### config.mk
export PLATFORM = asap7
export DESIGN_NAME = menu_sequencer
export DESIGN_NICKNAME = d
export VERILOG_FILES = /design/src/rtl/menu_sequencer.sv
export SDC_FILE = /design/constraint.sdc
export NUM_CORES = 1
export LEC_CHECK = 0
export BUFFER_PORTS_ARGS = -buffer_cell BUFx4_ASAP7_75t_R
export CAP_MARGIN = 10
export CORE_AREA = 1 1 12 12.2
export CORNER = TC
export DETAILED_ROUTE_END_ITERATION = 12
export DIE_AREA = 0 0 13 13.2
export GPL_TIMING_DRIVEN = 0
export HOLD_SLACK_MARGIN = 12.0
export PLACE_DENSITY_LB_ADDON = 0.2
export SLEW_MARGIN = 40
export SYNTH_ARGS = -nofsm -noshare
export SYNTH_HDL_FRONTEND = slang
export SYNTH_SLANG_ARGS = --single-unit
### constraint.sdc
# times in ps, capacitances in fF
create_clock -name pixel_clk -period 280 [get_ports pixel_clk]
set_input_delay 56 -clock pixel_clk [delete_from_list [all_inputs] [get_ports pixel_clk]]
set_output_delay 56 -clock pixel_clk [all_outputs]
set_load 2 [all_outputs]
### src/rtl/menu_sequencer.sv
// -----------------------------------------------------------------------------
// menu_sequencer
//
// Game front-end sequencer: a cursor-driven menu, a frame-timed countdown
// ("3, 2, 1, START") and a run state that lasts until the game logic reports
// game over. It also draws the highlight bar behind the selected menu item.
//
// Configuration macro:
//   MENU_WRAP_EN  defined   -> cursor wraps (up at 0 -> last, down at last -> 0)
//                 undefined -> cursor saturates at both ends
//
// Ports:
//   pixel_clk            in   pixel clock, the only clock
//   reset                in   asynchronous, active-low reset
//   frame_tick           in   one-cycle pulse per video frame
//   btn_up/down/select/back in debounced button levels
//   game_over            in   one-cycle pulse from game logic
//   display_enable       in   VGA active-area flag
//   pixel_x, pixel_y     in   current pixel coordinates (10 bits)
//   menu_active          out  high in MENU
//   countdown_active     out  high in COUNTDOWN
//   countdown_value      out  current countdown number, 0 shows "START"
//   sel_index            out  selected item, 0..NUM_ITEMS-1
//   game_start           out  one-cycle pulse as play begins
//   highlight_visible    out  highlight-bar pixel flag (1 cycle latency)
//   highlight_color_332  out  RGB332 bar colour, 0 when not visible
// -----------------------------------------------------------------------------
module menu_sequencer #(
  parameter int         NUM_ITEMS       = 2,
  parameter int         COUNT_FROM      = 3,
  parameter int         FRAMES_PER_STEP = 60,
  parameter logic [9:0] ITEM_Y0         = 10'd200,
  parameter logic [9:0] ITEM_PITCH      = 10'd20,
  parameter logic [9:0] ITEM_H          = 10'd16,
  parameter logic [9:0] BAR_X0          = 10'd240,
  parameter logic [9:0] BAR_X1          = 10'd400,
  parameter logic [7:0] COLOR_BAR       = 8'b010_010_10
) (
  input  logic       pixel_clk,
  input  logic       reset,
  input  logic       frame_tick,
  input  logic       btn_up,
  input  logic       btn_down,
  input  logic       btn_select,
  input  logic       btn_back,
  input  logic       game_over,
  input  logic       display_enable,
  input  logic [9:0] pixel_x,
  input  logic [9:0] pixel_y,
  output logic       menu_active,
  output logic       countdown_active,
  output logic [7:0] countdown_value,
  output logic [2:0] sel_index,
  output logic       game_start,
  output logic       highlight_visible,
  output logic [7:0] highlight_color_332
);

  typedef enum logic [1:0] {
    MENU      = 2'd0,
    COUNTDOWN = 2'd1,
    RUN       = 2'd2
  } state_t;

  localparam logic [2:0] LAST_ITEM  = 3'(NUM_ITEMS - 1);
  localparam logic [7:0] COUNT_INIT = 8'(COUNT_FROM);
  localparam logic [7:0] LAST_FRAME = 8'(FRAMES_PER_STEP - 1);

  state_t     state_q, state_d;
  logic       menu_active_d, countdown_active_d, game_start_d;

  logic       up_q, down_q, select_q, back_q;
  logic       armed_q;
  logic       up_ev, down_ev, select_ev, back_ev;
  logic [7:0] frame_cnt_q;
  logic       step_expire;

  logic [9:0] row_top, row_end;
  logic       bar_hit;

  // ---------------------------------------------------------------------------
  // Button edge detection. armed_q stays low for the first cycle after reset
  // so the history registers can catch up with buttons that were already held
  // through reset; otherwise such a button would look like a fresh press.
  // ---------------------------------------------------------------------------
  // NOTE: sequential state uses non-blocking assignments so every flop samples
  // pre-edge values regardless of statement order.
  always_ff @(posedge pixel_clk or negedge reset) begin
    if (!reset) begin
      up_q     <= 1'b0;
      down_q   <= 1'b0;
      select_q <= 1'b0;
      back_q   <= 1'b0;
      armed_q  <= 1'b0;
    end else begin
      up_q     <= btn_up;
      down_q   <= btn_down;
      select_q <= btn_select;
      back_q   <= btn_back;
      armed_q  <= 1'b1;
    end
  end

  assign up_ev     = armed_q & btn_up     & ~up_q;
  assign down_ev   = armed_q & btn_down   & ~down_q;
  assign select_ev = armed_q & btn_select & ~select_q;
  assign back_ev   = armed_q & btn_back   & ~back_q;

  assign step_expire = frame_tick && (frame_cnt_q == LAST_FRAME);

  // ---------------------------------------------------------------------------
  // FSM: state register
  // ---------------------------------------------------------------------------
  always_ff @(posedge pixel_clk or negedge reset) begin
    if (!reset) state_q <= MENU;
    else        state_q <= state_d;
  end

  // ---------------------------------------------------------------------------
  // FSM: next-state logic
  // ---------------------------------------------------------------------------
  // NOTE: every always_comb output is given a default first, so no path can
  // leave it unassigned and infer a latch.
  always_comb begin
    state_d = state_q;
    unique case (state_q)
      MENU:      if (select_ev) state_d = COUNTDOWN;
      COUNTDOWN: begin
        // back wins over a simultaneous final step expiry
        if (back_ev)                                   state_d = MENU;
        else if (step_expire && countdown_value == '0) state_d = RUN;
      end
      RUN:       if (game_over) state_d = MENU;
      default:   state_d = MENU;
    endcase
  end

  // ---------------------------------------------------------------------------
  // FSM: output logic, decoded from the next state and registered below so
  // the status outputs change on the same edge as the state itself.
  // ---------------------------------------------------------------------------
  always_comb begin
    menu_active_d      = (state_d == MENU);
    countdown_active_d = (state_d == COUNTDOWN);
    game_start_d       = (state_q == COUNTDOWN) && (state_d == RUN);
  end

  always_ff @(posedge pixel_clk or negedge reset) begin
    if (!reset) begin
      menu_active      <= 1'b1;
      countdown_active <= 1'b0;
      game_start       <= 1'b0;
    end else begin
      menu_active      <= menu_active_d;
      countdown_active <= countdown_active_d;
      game_start       <= game_start_d;
    end
  end

  // ---------------------------------------------------------------------------
  // Datapath: cursor, countdown value and frame counter
  // ---------------------------------------------------------------------------
  always_ff @(posedge pixel_clk or negedge reset) begin
    if (!reset) begin
      sel_index       <= '0;
      countdown_value <= COUNT_INIT;
      frame_cnt_q     <= '0;
    end else begin
      unique case (state_q)
        MENU: begin
          if (select_ev) begin
            // select takes priority; the cursor stays where it is
            countdown_value <= COUNT_INIT;
            frame_cnt_q     <= '0;
          end else if (up_ev && !down_ev) begin
`ifdef MENU_WRAP_EN
            sel_index <= (sel_index == '0) ? LAST_ITEM : sel_index - 3'd1;
`else
            if (sel_index != '0) sel_index <= sel_index - 3'd1;
`endif
          end else if (down_ev && !up_ev) begin
`ifdef MENU_WRAP_EN
            sel_index <= (sel_index == LAST_ITEM) ? '0 : sel_index + 3'd1;
`else
            if (sel_index != LAST_ITEM) sel_index <= sel_index + 3'd1;
`endif
          end
        end
        COUNTDOWN: begin
          if (back_ev) begin
            countdown_value <= COUNT_INIT;
            frame_cnt_q     <= '0;
          end else if (step_expire) begin
            frame_cnt_q <= '0;
            // at 0 the expiry starts the game instead of decrementing
            if (countdown_value != '0) countdown_value <= countdown_value - 8'd1;
          end else if (frame_tick) begin
            frame_cnt_q <= frame_cnt_q + 8'd1;
          end
        end
        RUN: begin
          if (game_over) begin
            countdown_value <= COUNT_INIT;
            frame_cnt_q     <= '0;
          end
        end
        default: begin
          countdown_value <= COUNT_INIT;
          frame_cnt_q     <= '0;
        end
      endcase
    end
  end

  // ---------------------------------------------------------------------------
  // Highlight bar: rectangle behind the selected item, registered once.
  // ---------------------------------------------------------------------------
  always_comb begin
    row_top = ITEM_Y0 + ({7'd0, sel_index} * ITEM_PITCH);
    row_end = row_top + ITEM_H;
    bar_hit = menu_active && display_enable &&
              (pixel_x >= BAR_X0) && (pixel_x < BAR_X1) &&
              (pixel_y >= row_top) && (pixel_y < row_end);
  end

  always_ff @(posedge pixel_clk or negedge reset) begin
    if (!reset) begin
      highlight_visible   <= 1'b0;
      highlight_color_332 <= 8'h00;
    end else begin
      highlight_visible   <= bar_hit;
      highlight_color_332 <= bar_hit ? COLOR_BAR : 8'h00;
    end
  end

endmodule

==> summary.txt, run 1 <==
STA
  • Final min period: between 200 and 300 ps
  • Final Hold Viols: 0
  • Hold Slack: roughly 12 ps
  • RSZ-0062 raised after global routing: true
  • Max Clock Freq: ~3600 MHz
  • Clock Skew: approximately 2.6 ps
  • Slew Limit Fails: 0
  • Worst-margin pin slew: 75.3 ps
  • Relative slew slack: between 70 and 80%
  • Final Setup Violations: 0
  • Crit share post-route: 98.9%

Routing
  • Drt wl/cell: 1.55 µm
  • Antenna-violating nets left: 0
  • DR vias/cell: approximately 6
  • Drc violations: 0
  • Iteration-0 DRC Markers: 53
  • Drt first pass iters: 3
  • Overall routed net length: 631 µm
  • Via Count: about 2400

Synthesis
  • Cells after Synth: around 230
  • Synthesized cell area: 29.3 µm²
  • Mean post-synth cell area: approximately 0.13 µm²
  • FFs w/ async S/R, synth: between 90% and 100%
  • Register area share after synthesis: 37.5%
  • Top FF cell, synth: DFFASRHQNx1
  • Total number of yosys warnings: 1
  • Synth cell types: between 40 and 50
  • FF+latch count, synth: 29

Floorplanning
  • Overall die area: 172 µm²
  • Die Height: ~13 µm
  • Core Rows: 41
  • I/O pin cnt: 52
  • Total core area: approximately 120 µm²
  • Die span in x: 13 µm
  • Effective utilization at floorplan: around 24%

Power
  • P_int: ~380 µW
  • Seq pwr share: approximately 27%
  • Power per Cell Area: ~16000 mW/mm²
  • Leakage Power: between 0.03 and 0.04 µW
  • Clock power frac: between 10% and 20%
  • NetSw: roughly 250 µW
  • Maximum vdd ir drop: about 4400 µV
  • Combinational Power Share: just under 60%
  • Switching share of power: between 30% and 40%

Worst setup path
  • Setup CP Type: flop to output port
  • Critical Path AT: 221 ps
  • CP cell instances: BUFx2 -> INVx1 -> BUFx4
  • CP Capture Type: output port
  • WP buf/inv: 3
  • Req. time, crit path: 224 ps
  • Worst-path maximum fanout: 8
  • Slowest cell on crit path: DFFASRHQNx1
  • Worst stage delay on the critical path: slightly below 70 ps
  • Startpoint Class: flop
  • Cell family with most CP delay: buffers and inverters

Final layout
  • Share of cells above drive strength 1: 41.4%
  • Diode count: 0
  • Final instance area: 39.8 µm²
  • Register area: between 10 and 15 µm²
  • Final nets: ~350
  • Fill cells: around 630
  • Synthesis-to-finish area growth: 35.6%
  • Multi-input gate area: between 15 and 20 µm²

Placed design
  • GP Congestion: just over 0.5
  • I/O Buffers: 40
  • DP Area: 37.3 µm²
  • Hpwl dp: 480 µm

GRT
  • Grt total ovfl: 0
  • GRT Util Overall: under 10%
  • Largest net degree at the start of global routing: 30
  • Global-route wire length before repair: between 1000 and 1500 µm
  • Vias in the first global route: around 2300

Clock network
  • CTS tree: built
  • Clock Tree Root: BUFx4
  • Clock latency at the later pin of the worst-skew pair: ~54 ps
  • TritonCTS Buffers: 5
  • Htree depth: 2
  • Clock slew at reported path FFs: around 19 ps
  • CTS sink cnt: 29
  • Clock buffer depth: 2

Outcome
  • Status: finished, final reports clean

Run
  • Max_cap viols: 0

Hold path
  • HP Class: input port to asynchronous set/reset pin
-- layer usage --
layer	wire length (µm)	share of wire (%)	track usage, %	vias up
M1	-	-	-	942
M2	264	42	10.2	1301
M3	302	48	8.61	97
M4	35	5.5	1.53	34
M5	28	4.4	1.84	0
M6	0	0	0	0
M7	0	0	0	-
-- area by class of cell --
type | count | share of cell area (%)
sequential | 29 | 27.6
timing repair buffer | 57 | 13.9
tie | 35 | 3.85
clock buffer | 7 | 1.91
multi-input combinational | 146 | 39.8
buffer | 14 | 2.82
tap | 82 | 6.01
inverter | 36 | 4.07
-- logic make-up (layout without fill, tap and decap cells) --
logic type	after synthesis	in the layout	share of synthesized area, %
flip-flops	29	29	37.5
adder cells (fa/ha/maj)	3	3	1.59
buffers and inverters	50	114	9.15
other	2	35	0.298
AO/OA/AOI/OAI	57	58	23.2
XOR/XNOR	4	4	2.19
AND/OR/NAND/NOR	81	81	26.1
-- synth_stat cells (all sizes together) (2+ instances only) --
| master | count | area share [%] |
|---|---|---|
| AND2 | 12 | 3.6 |
| AND3 | 18 | 5.4 |
| AND4 | 6 | 2.2 |
| AND5 | 2 | 1.4 |
| AO21 | 20 | 6.1 |
| AO22 | 5 | 2.3 |
| AOI21 | 2 | 0.80 |
| AOI211 | 3 | 1.8 |
| AOI22 | 2 | 0.99 |
| BUF | 14 | 3.8 |
| DFFASRHQN | 29 | 37 |
| INV | 36 | 5.4 |
| MAJ | 2 | 0.89 |
| NAND2 | 7 | 2.1 |
| NOR2 | 10 | 3.2 |
| OA21 | 7 | 2.4 |
| OA211 | 7 | 2.8 |
| OA31 | 2 | 1.5 |
| OAI21 | 3 | 1.2 |
| OR2 | 4 | 1.3 |
| OR3 | 16 | 4.8 |
| OR4 | 5 | 1.7 |
| XNOR2 | 4 | 2.2 |
-- state kept, by name, summed over array words and instances, names as in the netlist, 2 cells and up --
register / flops
frame_cnt_q: 8
countdown_value: 8
sel_index: 3
state_q: 2
-- power by group through the flow --
| stage | logic [µW] | registers, µW | clock network, µW |
|---|---|---|---|
| after detailed placement | 317 | 182 | 0 |
| after global placement | 316 | 182 | 0 |
| final | 367 | 172 | 88.2 |
| after floorplan | 247 | 177 | 0 |
| after global routing | 386 | 174 | 94.1 |
| after CTS | 353 | 173 | 90.7 |
-- cells in the final DEF (no fill, tap or decap), drive strengths merged, types with 4 or more instances in the layout --
| cell | netlist | final |
|---|---|---|
| INV | 36 | 36 |
| BUF | 14 | 78 |
| AO21 | 20 | 20 |
| AND4 | 6 | 6 |
| TIELO | 1 | 5 |
| AO22 | 5 | 5 |
| AND2 | 12 | 12 |
| AND3 | 18 | 18 |
| OA211 | 7 | 7 |
| OR4 | 5 | 5 |
| NAND2 | 7 | 7 |
| NOR2 | 10 | 10 |
| TIEHI | 1 | 30 |
| XNOR2 | 4 | 4 |
| OR3 | 16 | 16 |
| OA21 | 7 | 7 |
| OR2 | 4 | 4 |
| DFFASRHQN | 29 | 29 |
-- worst paths after layout --
path                                          end  depth (start not counted)                from  slack (ps)
setup / recovery                     sel_index[0]                          3        sel_index[0]           3
hold / removal                 countdown_value[2]                          1               reset          12
setup reg to reg           highlight_color_332[3]                          8        sel_index[2]           4
hold reg to reg                countdown_value[7]                          1  countdown_value[7]          64
max in group asynchronous             menu_active                          1               reset         223
min in group pixel_clk                     back_q                          2            btn_back          27
-- stage by stage --
step	TNS, ps	power, µW	setup WS [ps]	utilization, %	std cells
final	0	627	2.98	32.8	406
after global placement	-152	498	-34.1	30.7	381
after floorplan	-15.8	424	-15.8	-	259
after CTS	-0.871	617	-0.871	32.3	401
after global routing	-13.2	654	-7.19	32.8	406
after detailed placement	-167	499	-32.4	30.7	381
-- repair_timing --
action	in CTS	in global routing
cloned	0	1
setup buffers	9	4
resized for setup	3	3
endpoints found under the hold margin	4	0
endpoints found under the setup margin	10	9
pin swaps	3	3
hold buffers	4	0
No activity file was read; power rests on OpenSTA's default activity.
==> run 2: changes to the inputs <==
--- a/config.mk
+++ b/config.mk
@@ -9,6 +9,7 @@
 export CAP_MARGIN = 10
 export CORE_AREA = 1 1 12 12.2
 export CORNER = TC
+export CTS_CLUSTER_SIZE = 10
 export DETAILED_ROUTE_END_ITERATION = 12
 export DIE_AREA = 0 0 13 13.2
 export GPL_TIMING_DRIVEN = 0
==> constraint.sdc (replaced) <==
# times in ps, capacitances in fF
create_clock -name pixel_clk -period 255 [get_ports pixel_clk]
set_input_delay 51 -clock pixel_clk [delete_from_list [all_inputs] [get_ports pixel_clk]]
set_output_delay 51 -clock pixel_clk [all_outputs]
set_load 2 [all_outputs]
==> run 2 against run 1 <==
Net effect:
- the run now ends with setup timing unresolved
- clock power grew 37%
- clock skew grew 0.42 ps
- hold slack gained 8.7 ps
- combinational power grew 22%
- global-route usage grew 0.31 points
- critical path type is now flop to flop
==> summary.txt, run 2 (synthesis results as in run 1) <==
Outcome
  • Status: finished, violations left
  • Failing checks: setup timing

GRT
  • Vias in the first global route: 2291 (+1.7%)
  • Grt total ovfl: 0 (unchanged)
  • Largest net degree at the start of global routing: 30 (unchanged)
  • GRT Util Overall: 4.81% (+0.31 points)
  • Global-route wire length before repair: 1080 µm (+7.7%)

Routing
  • Drt first pass iters: 3 (unchanged)
  • Drc violations: 0 (unchanged)
  • Iteration-0 DRC Markers: 43 (-19%)
  • DR vias/cell: 5.79 (-0.92%)
  • Overall routed net length: 668 µm (+5.9%)
  • Via Count: 2468 (+4.0%)
  • Drt wl/cell: 1.57 µm (+0.89%)
  • Antenna-violating nets left: 0 (unchanged)

STA
  • RSZ-0062 raised after global routing: true
  • Slew Limit Fails: 0 (unchanged)
  • Final worst setup slack: -21.6 ps (-24.5 ps)
  • Setup TNS: -80.3 ps (-80.3 ps)
  • Final Setup Violations: 11 (+11)
  • Final min period: about 280 ps
  • Clock Skew: 3.06 ps (+0.418 ps)
  • Relative slew slack: 76.6% (+0.11 points)
  • Crit share post-route: 108%
  • Max Clock Freq: roughly 3600 MHz
  • Worst-margin pin slew: 75.0 ps (-0.353 ps)
  • Final Hold Viols: 0 (unchanged)

Power
  • Pwr Total: 754 µW (+20%)
  • Leakage Power: 0.0365 µW (+15%)
  • Combinational Power Share: 59.6% (+1.1 points)
  • Maximum vdd ir drop: 6250 µV (+40%)
  • Switching share of power: 37.7% (-1.4 points)
  • Clock power frac: 16.1% (+2.0 points)
  • P_int: 470 µW (+23%)
  • NetSw: 285 µW (+16%)
  • Seq pwr share: 24.3% (-3.1 points)
  • Power per Cell Area: 17800 mW/mm² (+13%)

Worst setup path
  • Req. time, crit path: 296 ps (+72 ps)
  • Worst Setup SP: sel_index[1]
  • Worst-path maximum fanout: 3 (-5)
  • R2r setup slk: -22 ps (-26 ps)
  • Startpoint Class: flop
  • Setup CP Type: flop to flop
  • Critical Path AT: 317 ps (+96 ps)
  • R2R Path Start: sel_index[1]
  • CP Capture Type: flop

Placed design
  • GP Congestion: 0.516 (+1.7%)
  • Hpwl dp: 487 µm (+1.6%)
  • I/O Buffers: 40 (unchanged)

Clock network
  • Htree depth: 2 (unchanged)
  • Clock slew at reported path FFs: 21 ps (+2 ps)
  • Clock buffer depth: 2 (unchanged)
  • TritonCTS Buffers: 5 (unchanged)
  • Clock latency at the later pin of the worst-skew pair: 55 ps (about the same)
  • Clock Tree Root: BUFx4
  • CTS sink cnt: 29 (unchanged)
  • CTS tree: built

Final layout
  • Most common cell after layout, fill and taps aside: BUFx4
  • Register area: 11.0 µm² (unchanged)
  • Diode count: 0 (unchanged)
  • Multi-input gate area: 16.2 µm² (+1.9%)
  • Biggest regs: countdown_value: 8 flops, frame_cnt_q: 8 flops, sel_index: 3 flops
  • Fill cells: 627 (-0.16%)
  • Final nets: 373 (+5.4%)
  • Final core occ: 34.9% (+2.1 points)
  • Synthesis-to-finish area growth: 44.4%
  • Share of cells above drive strength 1: 46.5% (+5.2 points)
  • Most frequent cells in the layout: 44 x BUFx4, 30 x INVx1, 30 x BUFx3, 30 x TIEHIx1, 29 x DFFASRHQNx1

Run
  • Max_cap viols: 0 (unchanged)

Hold path
  • HP Class: input port to flop
  • Hold Crit Start: btn_down

Floorplanning
  • I/O pin cnt: 52 (unchanged)
  • Die Height: 13.2 µm (unchanged)
  • Effective utilization at floorplan: 24.2% (unchanged)
  • Overall die area: 172 µm² (unchanged)
  • Core Rows: 41 (unchanged)
  • Total core area: 121 µm² (unchanged)
  • Die span in x: 13 µm (unchanged)
==> run 2: per-stage QoR <==
stage	setup slack, ps	instance area, µm²	instances	hold WS [ps]
after floorplan	-40.8	31.0	259	24.3
after global placement	-59.6	37.4	381	63.8
after detailed placement	-57.6	37.4	381	63.9
after CTS	-20.7	41.7	421	20.1
after global routing	-36.3	42.4	426	18.4
final	-21.6	42.4	426	20.7
==> run 2: what timing repair did <==
item | CTS | global route
setup buffers | 25 | 5
endpoints found under the hold margin | 30 | 0
hold buffers | 5 | 0
setup endpoints to repair | 22 | 19
resized for setup | 14 | 3
gates cloned | 2 | 0
pin swaps | 8 | 5
==> run 2: layer usage <==
metal | routed length, µm | track usage [%] | vias up
M1 | - | - | 981
M2 | 285 | 11.7 | 1340
M3 | 298 | 8.49 | 115
M4 | 52 | 1.67 | 32
M5 | 32 | 1.98 | 0
M6 | 0 | 0 | 0
M7 | 0 | 0 | -
==> run 2: worst max-delay path, stage by stage, from the launching register on <==
cell,delay [ps]
DFFASRHQNx1,67
INVx2,18
FAx1,52
INVx1,22
OA211x2,35
OR3x1,29
NAND2x1,11
OA211x2,27
==> run 2: final cells by class <==
class	count	area share [%]
repair buffers	76	17.4
well taps	82	5.64
clock buffers	7	2.17
tie cells	35	3.61
multi-input cells	146	38.1
clock inverters	1	0.206
plain buffers	14	2.82
inverters	36	4.06
flip-flops and latches	29	25.9
==> run 2: final timing paths <==
path	to	depth (start not counted)
hold reg to reg	countdown_value[7]	1
setup / recovery	highlight_color_332[3]	7
max in group asynchronous	menu_active	2
min in group asynchronous	countdown_value[2]	2
hold / removal	down_q	2
setup reg to reg	highlight_color_332[3]	7
==> run 2: power by group through the flow <==
stage               combinational (µW)  clock, µW  sequential [µW]
finish                             449        121              184
global route                       472        129              186
CTS                                443        124              184
detailed placement                 352          0              200
global placement                   353          0              200
floorplan                          275          0              194
==> run 3: changes to the inputs <==
==> constraint.sdc (replaced) <==
# times in ps, capacitances in fF
create_clock -name pixel_clk -period 315 [get_ports pixel_clk]
set_input_delay 63 -clock pixel_clk [delete_from_list [all_inputs] [get_ports pixel_clk]]
set_output_delay 63 -clock pixel_clk [all_outputs]
set_load 2 [all_outputs]
==> run 3 against run 2 <==
Net effect:
- the flow now finishes without violations
- die area stayed put
- global-route usage shrank 0.32 points
- via count shrank 7.5%
- clock skew rose by 0.15 ps
- sequential power decreased by 14%
- count of clock-buffer cells in the layout is 1 higher
- non-clock buffer count down 35
- final cell count decreased by 8.5%
- cell area is 9.3% lower
- first-iteration DRC count is 47% higher
==> summary.txt, run 3 (synthesis results as in run 1) <==
Outcome
  • Status: finished, final reports clean

Floorplanning
  • Effective utilization at floorplan: 24.2% (unchanged)
  • Overall die area: 172 µm² (unchanged)
  • Die span in x: 13 µm (unchanged)
  • I/O pin cnt: 52 (unchanged)
  • Die Height: 13.2 µm (unchanged)
  • Total core area: 121 µm² (unchanged)
  • Core Rows: 41 (unchanged)

Clock network
  • Clock Tree Root: BUFx4
  • Hold buffers post-CTS: 0 (-5)
  • Htree depth: 2 (unchanged)
  • Clock buffer depth: 2 (unchanged)
  • CTS sink cnt: 29 (unchanged)
  • CTS tree: built
  • Clock slew at reported path FFs: 20 ps (about the same)
  • Clock latency at the later pin of the worst-skew pair: 55 ps (about the same)
  • TritonCTS Buffers: 5 (unchanged)

Final layout
  • Share of cells above drive strength 1: 37.3% (-9.2 points)
  • Diode count: 0 (unchanged)
  • Synthesis-to-finish area growth: 31.0%
  • Most frequent cells in the layout: 45 x BUFx4, 35 x INVx1, 30 x TIEHIx1
  • Most common cell after layout, fill and taps aside: BUFx4
  • Biggest regs: countdown_value: 8 flops, frame_cnt_q: 8 flops, sel_index: 3 flops
  • Final nets: 337 (-9.7%)

GRT
  • Largest net degree at the start of global routing: 30 (unchanged)
  • Global-route wire length before repair: 1010 µm (-6.8%)
  • Grt total ovfl: 0 (unchanged)
  • Vias in the first global route: 2162 (-5.6%)
  • GRT Util Overall: 4.49% (-0.32 points)

Routing
  • Drt first pass iters: 3 (unchanged)
  • Via Count: 2282 (-7.5%)
  • Overall routed net length: 612 µm (-8.4%)
  • Drt wl/cell: 1.57 µm (about the same)
  • Iteration-0 DRC Markers: 63 (+47%)
  • Drc violations: 0 (unchanged)
  • DR vias/cell: 5.85 (+1.0%)
  • Antenna-violating nets left: 0 (unchanged)

STA
  • Crit share post-route: 95.7% (-13 points)
  • Final min period: 302 ps (+25.0 ps)
  • Clock Skew: 3.21 ps (+0.154 ps)
  • Hold Slack: 15.9 ps (-4.82 ps)
  • Final Hold Viols: 0 (unchanged)
  • Slew Limit Fails: 0 (unchanged)
  • Worst-margin pin slew: 79.7 ps (+4.76 ps)
  • Final Setup Violations: 0 (-11)
  • Max Clock Freq: 3320 MHz (-8.3%)
  • Relative slew slack: 75.1% (-1.5 points)
  • Setup TNS: 0 ps (+80.3 ps)
  • RSZ-0062 raised after global routing: false

Run
  • Max_cap viols: 0 (unchanged)

Hold path
  • Hold Path Depth: 1 (-1)
  • HP Class: input port to flop

Worst setup path
  • Setup CP Type: flop to flop
  • CP Capture Type: flop
  • Reg2Reg Depth: 8 (+1)
  • Worst-path maximum fanout: 9 (+6)
  • Critical Path AT: 341 ps (+24 ps)
  • Req. time, crit path: 354 ps (+59 ps)
  • Startpoint Class: flop

Placed design
  • GP Congestion: 0.508 (-1.4%)
  • I/O Buffers: 40 (unchanged)
  • Hpwl dp: 477 µm (-2.2%)

Power
  • Leakage Power: 0.0298 µW (-18%)
  • Pwr Total: 550 µW (-27%)
  • Power per Cell Area: 14300 mW/mm² (-20%)
  • Maximum vdd ir drop: 4160 µV (-33%)
run 3: through the flow:
step	std cells	cell area [µm²]	worst slack (ps)	utilization [%]
4_1_cts	390	38.4	8.39	31.7
3_5_place_dp	381	37.3	-3.15	30.7
2_1_floorplan	259	30.8	14.1	-
6_report	390	38.4	13.4	31.7
5_1_grt	390	38.4	0.185	31.7
3_3_place_gp	381	37.3	-4.10	30.7
run 3: path summary, 6_finish.rpt:
path                               startpoint                      to  slack [ps]
max                              sel_index[1]  highlight_color_332[3]          13
min                                  btn_back                  back_q          16
max reg2reg                      sel_index[1]  highlight_color_332[3]          13
min reg2reg                countdown_value[7]      countdown_value[7]          63
max in group asynchronous               reset             menu_active         253
min in group asynchronous               reset      countdown_value[2]          17
run 3: where the power goes:
group | switching, µW | internal (µW)
Combinational | 139 | 150
Sequential | 33.0 | 126
Clock | 39.4 | 62.9
run 3: critical path, stage by stage (launching register included):
cell	delay, ps
DFFASRHQNx1	76
INVx3	27
FAx1	43
BUFx3	26
INVx1	11
OA211x2	32
OR3x1	31
NAND2x1	13
OA211x2	27
run 3: area by class of cell:
| class | count | area, µm² |
|---|---|---|
| Inverter | 36 | 1.60 |
| Buffer | 14 | 1.11 |
| Timing Repair Buffer | 41 | 4.17 |
| Multi-Input combinational cell | 145 | 15.6 |
| Tap cell | 82 | 2.39 |
| Fill cell | 597 | 82.9 |
| Tie cell | 35 | 1.53 |
| Clock buffer | 8 | 1.06 |
| Sequential cell | 29 | 11.0 |
run 3: what timing repair did:
| action | 4_1_cts | 5_1_grt |
|---|---|---|
| hold endpoints to repair | 0 | 0 |
| setup buffers | 1 | 0 |
| gates resized for setup | 0 | 1 |
| endpoints found under the setup margin | 1 | 1 |
| gates cloned | 0 | 0 |
| pin swaps | 1 | 0 |
run 3: per-layer routing:
| layer | vias up | wire length, µm | global-route usage (%) | part of all wire, % |
|---|---|---|---|---|
| M1 | 906 | - | - | - |
| M2 | 1268 | 256 | 10.3 | 42 |
| M3 | 75 | 283 | 8.33 | 46 |
| M4 | 33 | 39 | 1.39 | 6.4 |
| M5 | 0 | 32 | 2.10 | 5.2 |
| M6 | 0 | 0 | 0 | 0 |
| M7 | - | 0 | 0 | 0 |
